`src/rtl/hdmi_pkg.sv`:
```
// Shared raster timing constants and helpers for the HDMI video path.
// Holds the 1080p60 defaults, a 4-pixel-aligned 720p60 alternate set and the region decode helper.
// No logic; imported by the timing counter and the video timing master.
package hdmi_pkg;

    localparam int LANES  = 4;   // pixels carried per clock
    localparam int PIX_W  = 24;  // {R,G,B} 8 bits each
    localparam int LANE_W = 64;  // upstream lane width, only [PIX_W-1:0] carries a pixel
    localparam int CNT_W  = 16;  // hc/vc counter width

    // 1080p60 (CEA-861 VIC 16)
    localparam int H_ACTIVE_1080P = 1920;
    localparam int H_FP_1080P     = 88;
    localparam int H_SYNC_1080P   = 44;
    localparam int H_BP_1080P     = 148;
    localparam int V_ACTIVE_1080P = 1080;
    localparam int V_FP_1080P     = 4;
    localparam int V_SYNC_1080P   = 5;
    localparam int V_BP_1080P     = 36;

    // 720p60 with the front porch widened 110 -> 112 so every H value divides by LANES;
    // the line grows from 1650 to 1652 pixels, which sinks tolerate.
    localparam int H_ACTIVE_720P  = 1280;
    localparam int H_FP_720P      = 112;
    localparam int H_SYNC_720P    = 40;
    localparam int H_BP_720P      = 220;
    localparam int V_ACTIVE_720P  = 720;
    localparam int V_FP_720P      = 5;
    localparam int V_SYNC_720P    = 5;
    localparam int V_BP_720P      = 20;

    // Order of regions along either axis.
    typedef enum logic [1:0] {
        REG_ACTIVE = 2'd0,
        REG_FP     = 2'd1,
        REG_SYNC   = 2'd2,
        REG_BP     = 2'd3
    } region_e;

    // Pixels -> beats.
    function automatic int beats(input int px);
        return px / LANES;
    endfunction

    // Classify a counter position given the exclusive end of each region.
    function automatic region_e region_of(input logic [CNT_W-1:0] pos,
                                          input logic [CNT_W-1:0] act_end,
                                          input logic [CNT_W-1:0] fp_end,
                                          input logic [CNT_W-1:0] sync_end);
        region_e r;
        if (pos < act_end)       r = REG_ACTIVE;
        else if (pos < fp_end)   r = REG_FP;
        else if (pos < sync_end) r = REG_SYNC;
        else                     r = REG_BP;
        return r;
    endfunction

endpackage

```
`src/rtl/hdmi_timing_counter.sv`:
```
// Free-running H/V raster counter (beats x lines) with per-axis region decode.
// Latency: counters are registers; region outputs are combinational from them.
// Backpressure: none, the raster never stalls.
// Ports: clk_i/rst_ni clock and async active-low reset; hc_o beat in line, vc_o line in frame;
//        h_region_o/v_region_o region of the current position on each axis.
module hdmi_timing_counter
    import hdmi_pkg::*;
#(
    parameter int H_ACTIVE = H_ACTIVE_1080P,
    parameter int H_FP     = H_FP_1080P,
    parameter int H_SYNC   = H_SYNC_1080P,
    parameter int H_BP     = H_BP_1080P,
    parameter int V_ACTIVE = V_ACTIVE_1080P,
    parameter int V_FP     = V_FP_1080P,
    parameter int V_SYNC   = V_SYNC_1080P,
    parameter int V_BP     = V_BP_1080P
) (
    input  logic             clk_i,
    input  logic             rst_ni,
    output logic [CNT_W-1:0] hc_o,
    output logic [CNT_W-1:0] vc_o,
    output region_e          h_region_o,
    output region_e          v_region_o
);

    localparam logic [CNT_W-1:0] H_ACT_END  = CNT_W'(beats(H_ACTIVE));
    localparam logic [CNT_W-1:0] H_FP_END   = CNT_W'(beats(H_ACTIVE + H_FP));
    localparam logic [CNT_W-1:0] H_SYNC_END = CNT_W'(beats(H_ACTIVE + H_FP + H_SYNC));
    localparam logic [CNT_W-1:0] H_LAST     = CNT_W'(beats(H_ACTIVE + H_FP + H_SYNC + H_BP) - 1);

    localparam logic [CNT_W-1:0] V_ACT_END  = CNT_W'(V_ACTIVE);
    localparam logic [CNT_W-1:0] V_FP_END   = CNT_W'(V_ACTIVE + V_FP);
    localparam logic [CNT_W-1:0] V_SYNC_END = CNT_W'(V_ACTIVE + V_FP + V_SYNC);
    localparam logic [CNT_W-1:0] V_LAST     = CNT_W'(V_ACTIVE + V_FP + V_SYNC + V_BP - 1);

    logic [CNT_W-1:0] hc_q, hc_d;
    logic [CNT_W-1:0] vc_q, vc_d;

    always_comb begin
        hc_d = hc_q + 1'b1;
        vc_d = vc_q;
        if (hc_q == H_LAST) begin
            hc_d = '0;
            vc_d = (vc_q == V_LAST) ? '0 : vc_q + 1'b1;
        end
    end

    always_ff @(posedge clk_i or negedge rst_ni) begin
        if (!rst_ni) begin
            hc_q <= '0;
            vc_q <= '0;
        end else begin
            hc_q <= hc_d;
            vc_q <= vc_d;
        end
    end

    assign hc_o       = hc_q;
    assign vc_o       = vc_q;
    assign h_region_o = region_of(hc_q, H_ACT_END, H_FP_END, H_SYNC_END);
    assign v_region_o = region_of(vc_q, V_ACT_END, V_FP_END, V_SYNC_END);

endmodule

```
`src/rtl/hdmi_video_timing.sv`:
```
// Raster timing master: pulls 4-pixel beats during active video, drives pixels + de/hsync/vsync.
// Latency: counter position -> registered pixel/timing outputs is 1 clock.
// Backpressure: none toward the encoder; ready is raised only in active video and drain lines.
// Ports: clock/reset_n; video_width/height constants; start_frame pulse and ready/valid/bits_0..3
//        toward the pixel generator; pixel_0..3/de/hsync/vsync toward TMDS; clear_status,
//        underflow (sticky) and drop_count (saturating) status.
module hdmi_video_timing
    import hdmi_pkg::*;
#(
    parameter int H_ACTIVE  = H_ACTIVE_1080P,
    parameter int H_FP      = H_FP_1080P,
    parameter int H_SYNC    = H_SYNC_1080P,
    parameter int H_BP      = H_BP_1080P,
    parameter int V_ACTIVE  = V_ACTIVE_1080P,
    parameter int V_FP      = V_FP_1080P,
    parameter int V_SYNC    = V_SYNC_1080P,
    parameter int V_BP      = V_BP_1080P,
    parameter bit HSYNC_POL = 1'b1,
    parameter bit VSYNC_POL = 1'b1
) (
    input  logic              clock,
    input  logic              reset_n,
    output logic [15:0]       video_width,
    output logic [15:0]       video_height,
    output logic              start_frame,
    output logic              ready,
    input  logic              valid,
    input  logic [LANE_W-1:0] bits_0,
    input  logic [LANE_W-1:0] bits_1,
    input  logic [LANE_W-1:0] bits_2,
    input  logic [LANE_W-1:0] bits_3,
    output logic [PIX_W-1:0]  pixel_0,
    output logic [PIX_W-1:0]  pixel_1,
    output logic [PIX_W-1:0]  pixel_2,
    output logic [PIX_W-1:0]  pixel_3,
    output logic              de,
    output logic              hsync,
    output logic              vsync,
    input  logic              clear_status,
    output logic              underflow,
    output logic [15:0]       drop_count
);

    localparam logic [CNT_W-1:0] V_LAST = CNT_W'(V_ACTIVE + V_FP + V_SYNC + V_BP - 1);

    logic [CNT_W-1:0] hc, vc;
    region_e          h_region, v_region;

    hdmi_timing_counter #(
        .H_ACTIVE (H_ACTIVE),
        .H_FP     (H_FP),
        .H_SYNC   (H_SYNC),
        .H_BP     (H_BP),
        .V_ACTIVE (V_ACTIVE),
        .V_FP     (V_FP),
        .V_SYNC   (V_SYNC),
        .V_BP     (V_BP)
    ) u_timing_counter (
        .clk_i      (clock),
        .rst_ni     (reset_n),
        .hc_o       (hc),
        .vc_o       (vc),
        .h_region_o (h_region),
        .v_region_o (v_region)
    );

    logic act;      // active video position: a beat is owed to the encoder
    logic drain;    // vertical blanking except the last line: flush leftover beats
    logic sof;      // one line before active: kick the pixel generator

    assign act   = (h_region == REG_ACTIVE) && (v_region == REG_ACTIVE);
    assign drain = (v_region != REG_ACTIVE) && (vc != V_LAST);
    assign sof   = (hc == '0) && (vc == V_LAST);

    // Counters sit at 0,0 (an active position) while in reset; gating with reset_n keeps
    // ready/start_frame at their idle level for the whole reset window.
    assign ready       = reset_n & (act | drain);
    assign start_frame = reset_n & sof;

    assign video_width  = 16'(H_ACTIVE);
    assign video_height = 16'(V_ACTIVE);

    logic [LANES-1:0][PIX_W-1:0] lane_px;
    assign lane_px = {bits_3[PIX_W-1:0], bits_2[PIX_W-1:0], bits_1[PIX_W-1:0], bits_0[PIX_W-1:0]};

    // Upper lane bits carry no pixel data.
    logic unused_lane_bits;
    assign unused_lane_bits = ^{bits_0[LANE_W-1:PIX_W], bits_1[LANE_W-1:PIX_W],
                                bits_2[LANE_W-1:PIX_W], bits_3[LANE_W-1:PIX_W]};

    logic [LANES-1:0][PIX_W-1:0] pixel_q, pixel_d;
    logic                        de_q, de_d;
    logic                        hsync_q, hsync_d;
    logic                        vsync_q, vsync_d;
    logic                        underflow_q, underflow_d;
    logic [15:0]                 drop_q, drop_d;

    always_comb begin
        de_d        = act;
        hsync_d     = (h_region == REG_SYNC) ? HSYNC_POL : ~HSYNC_POL;
        vsync_d     = (v_region == REG_SYNC) ? VSYNC_POL : ~VSYNC_POL;
        pixel_d     = '0;
        underflow_d = underflow_q;
        drop_d      = drop_q;

        // Missing beats are replaced by black; the raster keeps running.
        if (act && valid) begin
            pixel_d = lane_px;
        end
        if (act && !valid) begin
            underflow_d = 1'b1;
        end
        if (drain && valid && (drop_q != 16'hFFFF)) begin
            drop_d = drop_q + 16'd1;
        end

        // Clear has priority over an event in the same cycle.
        if (clear_status) begin
            underflow_d = 1'b0;
            drop_d      = '0;
        end
    end

    always_ff @(posedge clock or negedge reset_n) begin
        if (!reset_n) begin
            pixel_q     <= '0;
            de_q        <= 1'b0;
            hsync_q     <= ~HSYNC_POL;
            vsync_q     <= ~VSYNC_POL;
            underflow_q <= 1'b0;
            drop_q      <= '0;
        end else begin
            pixel_q     <= pixel_d;
            de_q        <= de_d;
            hsync_q     <= hsync_d;
            vsync_q     <= vsync_d;
            underflow_q <= underflow_d;
            drop_q      <= drop_d;
        end
    end

    assign pixel_0    = pixel_q[0];
    assign pixel_1    = pixel_q[1];
    assign pixel_2    = pixel_q[2];
    assign pixel_3    = pixel_q[3];
    assign de         = de_q;
    assign hsync      = hsync_q;
    assign vsync      = vsync_q;
    assign underflow  = underflow_q;
    assign drop_count = drop_q;

endmodule
```
`config.mk`:
```
export PLATFORM = asap7
export DESIGN_NAME = hdmi_video_timing
export DESIGN_NICKNAME = d
export VERILOG_FILES = /design/src/rtl/hdmi_pkg.sv /design/src/rtl/hdmi_timing_counter.sv /design/src/rtl/hdmi_video_timing.sv
export SDC_FILE = /design/constraint.sdc
export NUM_CORES = 1
export LEC_CHECK = 0
export BUFFER_PORTS_ARGS = -buffer_cell BUFx4_ASAP7_75t_R
export CAP_MARGIN = 20
export CORE_AREA = 0.8 0.8 15.5 15.7
export CORNER = TC
export DETAILED_ROUTE_END_ITERATION = 12
export DIE_AREA = 0 0 16.3 16.5
export PLACE_DENSITY = 0.88
export SKIP_LAST_GASP = 1
export SYNTH_ARGS = -nofsm -noshare
export SYNTH_HDL_FRONTEND = slang
export SYNTH_HIERARCHICAL = 1
export SYNTH_MINIMUM_KEEP_SIZE = 0
export SYNTH_SLANG_ARGS = --single-unit
```
`constraint.sdc`:
```
# times in ps, capacitances in fF
create_clock -name clock -period 430 [get_ports clock]
set_input_delay 43 -clock clock [delete_from_list [all_inputs] [get_ports clock]]
set_output_delay 43 -clock clock [all_outputs]
set_load 3 [all_outputs]
```
==> flow_summary.toml, run 1 <==
[grt]
overflow = 0
grt_pass1_wl_mm = 4.08
grt_usage_pct = 12.1
grt_pass1_vias = 8052
grt_max_degree = 89

[synthesis]
synth.area.top_cells = "DFFASRHQNx1 (56%), AND3x1 (9.3%), INVx1 (7.3%)"
synth_ff_type = "DFFASRHQNx1"
yosysTopAreaCell = "DFFASRHQNx1"
syn_inst = 680
ys_warn_count = 33
synth-seq-cells = 148
synth_area_per_cell_um2 = 0.146
async_flop_share_pct = 100
synth_top_area_share_pct = 56.5
seq_area_frac_synth_pct = 56.5
ys_types = 31
netlist_area_um2 = 99.3

[final_layout]
layout-drive-gt1-share_pct = 43.3
syn_to_final_growth_pct = 52.0
insertedDiodeCount = 0
num-nets-final = 1522
nFillCells = 854

[die]
die_x_um = 16.3
coreArea_um2 = 218
design.portCount = 410
fp.dieArea_um2 = 269
rows = 55
fp.dieH_um = 16.5
start_util_pct = 45.5

[clocking]
cts_tree = "built"
root_buffer = "BUFx4"
clock_latency_ps = 86
cts_sinks = 148
cts_buffers = 17
clk_pin_slew_ps = 16
htree_levels = 4
cts.path.max_buffers = 2

[setup_path]
worst_ep_required_time_ps = 387
cp-start-kind = "register"
critPathMaxFanout = 6
rrSetupSlack_ps = 10
worst_ep_arrival_time_ps = 382
crit_type = "reg2out"
reg2reg_from = "u_timing_counter/hc_o[4]"
cp-startpoint = "u_timing_counter/hc_o[4]"
cp-end-kind = "output pin"

[drt]
wl_per_cell_um = 2.02
ant_nets = 0
drc = 0
routed-wl-m4_um = 390
vias = 8599
drt_iter0_drc = 179
wl_mm = 2.79
viasPerCell = 6.21
first_pass_iters = 4
wirelength_m2_um = 812
maxUsedRoutingLayer = "M6"
m3WireLength_mm = 1.45

[power]
leakagePower_nw = 121
p_int_mw = 0.552
swShare_pct = 31.4
power.density_nw_per_um2 = 5330
clkPwrFrac_pct = 46.2
max-vdd-ir-drop_v = 0.00252
power_switching_mw = 0.253
seq_power_share_pct = 35.3
pwr-share-comb_pct = 18.5

[placed_design]
hpwlAfterDp_mm = 1.70
gp_congestion = 0.572
pre_cts_slack_ps = 37.5
portBuffers = 217

[min_path]
hp-start = "bits_3[23]"
worstHoldPathType = "in2reg"

[sta]
slew-limit-headroom_pct = 18.2
worst_slack_ps = 5.20
setup_viol = 0
layout_min_cycle_time_ps = 425
clock_skew_ps = 7.49
timing.final.crit_share_pct = 98.8
max_freq_ghz = 2.35
slew_viol_final = 0
final_hold_viol_count = 0
tightest_slew_ps = 262
setup_tns_ps = 0
rsz0062_at_grt = "true"

[status]
status = "finished, final reports clean"

[flow_run]
maxCapViolCount = 0
-- Yosys cell counts, types with 6 or more instances --
library cell and number:
OR4x1 17, DFFASRHQNx1 148, AND2x2 17, AND4x1 7
AND3x1 106, OAI21x1 11, OA21x2 7, INVx1 165
XNOR2x2 14, AO31x2 7, AO21x1 12, OR3x1 25
OA211x2 6, NAND2x1 6, BUFx2 59, NOR2x1 24
AND5x1 7, OR2x2 10
-- flip-flops by register name, summed over array words and instances, names as in the netlist, 16 cells and up --
| register | flops |
|---|---|
| u_timing_counter/vc_o | 16 |
| pixel_1 | 24 |
| pixel_2 | 24 |
| u_timing_counter/hc_o | 16 |
| pixel_3 | 24 |
| pixel_0 | 24 |
| drop_count | 16 |
-- timing repair --
action                     CTS  global route
gates resized for setup      2             5
setup endpoints to repair    1             2
hold buffers               197             6
pin swaps                    3             9
setup buffers                8            14
hold endpoints to repair   126             6
-- layer usage --
layer	GRT usage, %	up-vias
M6	0	0
M7	0	-
M5	3.46	2
M4	3.99	156
M1	-	3095
M2	25.0	4542
M3	26.8	804
-- worst max-delay path: stages (launching register included) --
cell,delay (ps)
DFFASRHQNx1,82
AND5x1,54
AND5x1,44
AO21x1,23
NAND2x1,20
NOR3x2,18
AO21x1,17
AND2x2,21
BUFx6f,17
-- worst paths after layout --
check	depth (start not counted)	end
setup / recovery	8	ready
hold / removal	3	pixel_3[23]
setup reg to reg	10	pixel_0[3]
hold reg to reg	1	underflow
max in group asynchronous	3	pixel_2[16]
min in group asynchronous	3	pixel_0[14]
-- power by group through the flow --
stage	clock, mW	sequential (mW)	combinational, mW
CTS	0.372	0.283	0.143
detailed placement	0	0.290	0.113
global route	0.386	0.284	0.155
floorplan	0	0.289	0.0578
finish	0.372	0.284	0.149
global placement	0	0.289	0.112
-- cell type report --
cell class | instances | area [um2] | share of cell area [%]
repair buffers | 449 | 40.0 | 26.5
flip-flops and latches | 148 | 56.1 | 37.2
inverters | 165 | 7.26 | 4.81
tie cells | 180 | 7.87 | 5.21
multi-input cells | 301 | 31.2 | 20.7
well taps | 110 | 3.21 | 2.12
clock inverters | 12 | 1.59 | 1.05
clock buffers | 19 | 3.75 | 2.48
-- cell usage in the layout (no fill, tap or decap), types with 3 or more instances in the layout --
cell | synthesis | routed
AND2x2 | 17 | 17
AND3x1 | 106 | 106
AND4x1 | 7 | 7
AND5x1 | 7 | 7
AO21x1 | 12 | 12
AO31x2 | 7 | 7
AOI21x1 | 5 | 5
BUFx10 | 0 | 17
BUFx2 | 59 | 203
BUFx3 | 0 | 26
BUFx4 | 0 | 217
BUFx6f | 4 | 3
DFFASRHQNx1 | 148 | 148
INVx1 | 165 | 162
INVx2 | 0 | 3
INVx4 | 0 | 3
INVx5 | 0 | 3
NAND2x1 | 6 | 6
NOR2x1 | 24 | 24
OA211x2 | 6 | 6
OA21x2 | 7 | 7
OA31x2 | 3 | 3
OAI21x1 | 11 | 11
OR2x2 | 10 | 9
OR3x1 | 25 | 25
OR4x1 | 17 | 17
OR5x1 | 5 | 5
TIEHIx1 | 2 | 156
TIELOx1 | 1 | 24
XNOR2x1 | 3 | 3
XNOR2x2 | 14 | 14
-- through the flow --
step	std cells	util [%]	cell area, um2	total power [mW]	hold WS, ps
after floorplan	857	-	107	0.347	21.8
after global placement	1128	58.9	129	0.401	58.6
after detailed placement	1128	58.9	129	0.402	58.4
after CTS	1364	68.4	149	0.798	0.0202
after global routing	1384	69.2	151	0.825	1.24
final	1384	69.2	151	0.805	4.76
-- logic make-up (layout without fill, tap and decap cells) --
kind of cell	after synthesis	after routing	share of synthesized area, %
xor gates and xnor gates	18	18	2.95
buffers and inverters	228	645	12.2
DFF	148	148	56.5
AOI/OAI and AO/OA	52	52	6.78
other	3	180	0.132
and+or+nand+nor	231	231	21.5
(Power assumes the default switching activity.)
==> run 2, diff against run 1 <==
clock period = 400 ps   (was 430 ps; I/O delays follow)
==> run 2 against run 1 <==
  * Total power is 9.1% higher
  * Critical path type unchanged
  * Largest power group unchanged
  * Clock skew is 1.2 ps lower
  * The run now ends with negative hold slack, max-slew violations, negative setup slack unresolved
  * Design area is 0.35% higher
  * Worst setup slack worse by 30 ps
  * Wire length is 0.61% lower
  * Via count hardly changed
  * Critical path depth stayed put
  * Utilization is 0.24 points higher
  * Register-to-register slack worse by 11 ps
  * Combinational power is 7% higher
==> flow_summary.toml, run 2 (same netlist as run 1, synthesis figures left out) <==
[die]
coreArea_um2 = 218
design.portCount = 410
start_util_pct = 45.5
fp.dieArea_um2 = 269
die_x_um = 16.3
fp.dieH_um = 16.5
rows = 55

[final_layout]
layout-drive-gt1-share_pct = 43.1
final_common_cell = "BUFx4"
num-nets-final = 1520
syn_to_final_growth_pct = 52.5
layout.cells.non_filler = 1383
multi_input_area_um2 = 31.2
final_core_util_pct = 69.5
insertedDiodeCount = 0
layout_common_cells = "BUFx4 (216), BUFx2 (197), INVx1 (164)"
seq_area_um2 = 56.1
finish.instance_area_um2 = 152
nFillCells = 816

[sta]
final_hold_viol_count = 8
tightest_slew_ps = 360
setup_viol = 3
holdWs_ps = -22.0
worst_slack_ps = -24.6
slew_viol_final = 79
rsz0062_at_grt = "true"
layout_min_cycle_time_ps = 425
max_freq_ghz = 2.36
slew-limit-headroom_pct = -12.4
clock_skew_ps = 6.29
timing.final.crit_share_pct = 106

[clocking]
cts.path.max_buffers = 2
cts_buffers = 17
root_buffer = "BUFx4"
cts_tree = "built"
clock_latency_ps = 85
htree_levels = 4
cts_sinks = 148
clk_pin_slew_ps = 17

[grt]
overflow = 0
grt_max_degree = 137
grt_pass1_wl_mm = 4.18
grt_usage_pct = 12.4
grt_pass1_vias = 8200

[status]
status = "complete, but fails checks"
violations = "negative hold slack, max-slew violations, negative setup slack"

[setup_path]
cp-startpoint = "u_timing_counter/vc_o[4]"
reg2reg_from = "u_timing_counter/vc_o[4]"
critPathMaxFanout = 4
cp-end-kind = "output pin"
worst_ep_arrival_time_ps = 385
worst_ep_required_time_ps = 360
cp-start-kind = "register"
crit_type = "reg2out"

[placed_design]
dpl_cell_area_um2 = 129
gp_congestion = 0.570
hpwlAfterDp_mm = 1.66
portBuffers = 217
placed_cells = 1133

[drt]
drc = 0
first_pass_iters = 5
wl_mm = 2.77
ant_nets = 0
drt_iter0_drc = 259
vias = 8606
wl_per_cell_um = 2.01
viasPerCell = 6.22

[min_path]
worstHoldPathType = "in2async"

[power]
power.density_nw_per_um2 = 5800
leakagePower_nw = 121
max-vdd-ir-drop_v = 0.00282

[flow_run]
maxCapViolCount = 0
## run 2: final timing paths
path                             endpoint  slack [ps]  cells past startpoint
setup / recovery              start_frame         -25                      8
hold / removal                      hsync         -22                      2
setup reg to reg           drop_count[12]          -1                     11
hold reg to reg                 underflow          60                      1
max in group asynchronous      pixel_3[1]         292                      2
min in group clock            pixel_1[13]          10                      4
## run 2: final cells by class
class / count / area share [%]
tap: 110 / 2.12
sequential: 148 / 37.0
clock buffer: 19 / 2.47
inverter: 165 / 4.77
tie: 180 / 5.20
multi-input combinational: 301 / 20.6
timing repair buffer: 447 / 26.3
clock inverter: 13 / 1.48
## run 2: repair_timing
action,CTS,global route
setup endpoints to repair,2,8
setup buffers,17,4
resized for setup,7,0
hold endpoints to repair,110,0
hold buffers,197,0
pin swaps,8,4
## run 2: critical path: stages (launching register included)
cell and delay (ps):
DFFASRHQNx1 64, BUFx3 23, BUFx3 16, INVx1 16, OR4x1 47, OR3x1 39, OR5x1 56, NOR2x1 17
BUFx6f 20
## run 2: metal layers
metal  vias to the layer above  GRT usage, %  share of wire, %  wire (um)
M2                        4530          26.1                29        817
M3                         825          26.9                50       1400
M4                         159          4.22                15        404
M1                        3092             -                 -          -
M5                           0          3.48               5.6        154
M6                           0             0                 0          0
M7                           -             0                 0          0
## run 2: through the flow
stage / setup WS [ps] / setup TNS, ps / power, mW / hold slack [ps]
2_1_floorplan: 13.7 / 0 / 0.373 / 18.8
6_report: -24.6 / -46.7 / 0.878 / -22.0
5_1_grt: -33.2 / -134 / 0.898 / 4.35
3_3_place_gp: 22.6 / 0 / 0.431 / 47.6
3_5_place_dp: 19.3 / 0 / 0.432 / 48.1
4_1_cts: -18.0 / -23.3 / 0.870 / 9.50
## run 2: report_power, final
part | switching, mW | internal, mW
logic | 0.0766 | 0.0820
clock network | 0.200 | 0.215
registers | 0.00525 | 0.300
total | 0.281 | 0.596
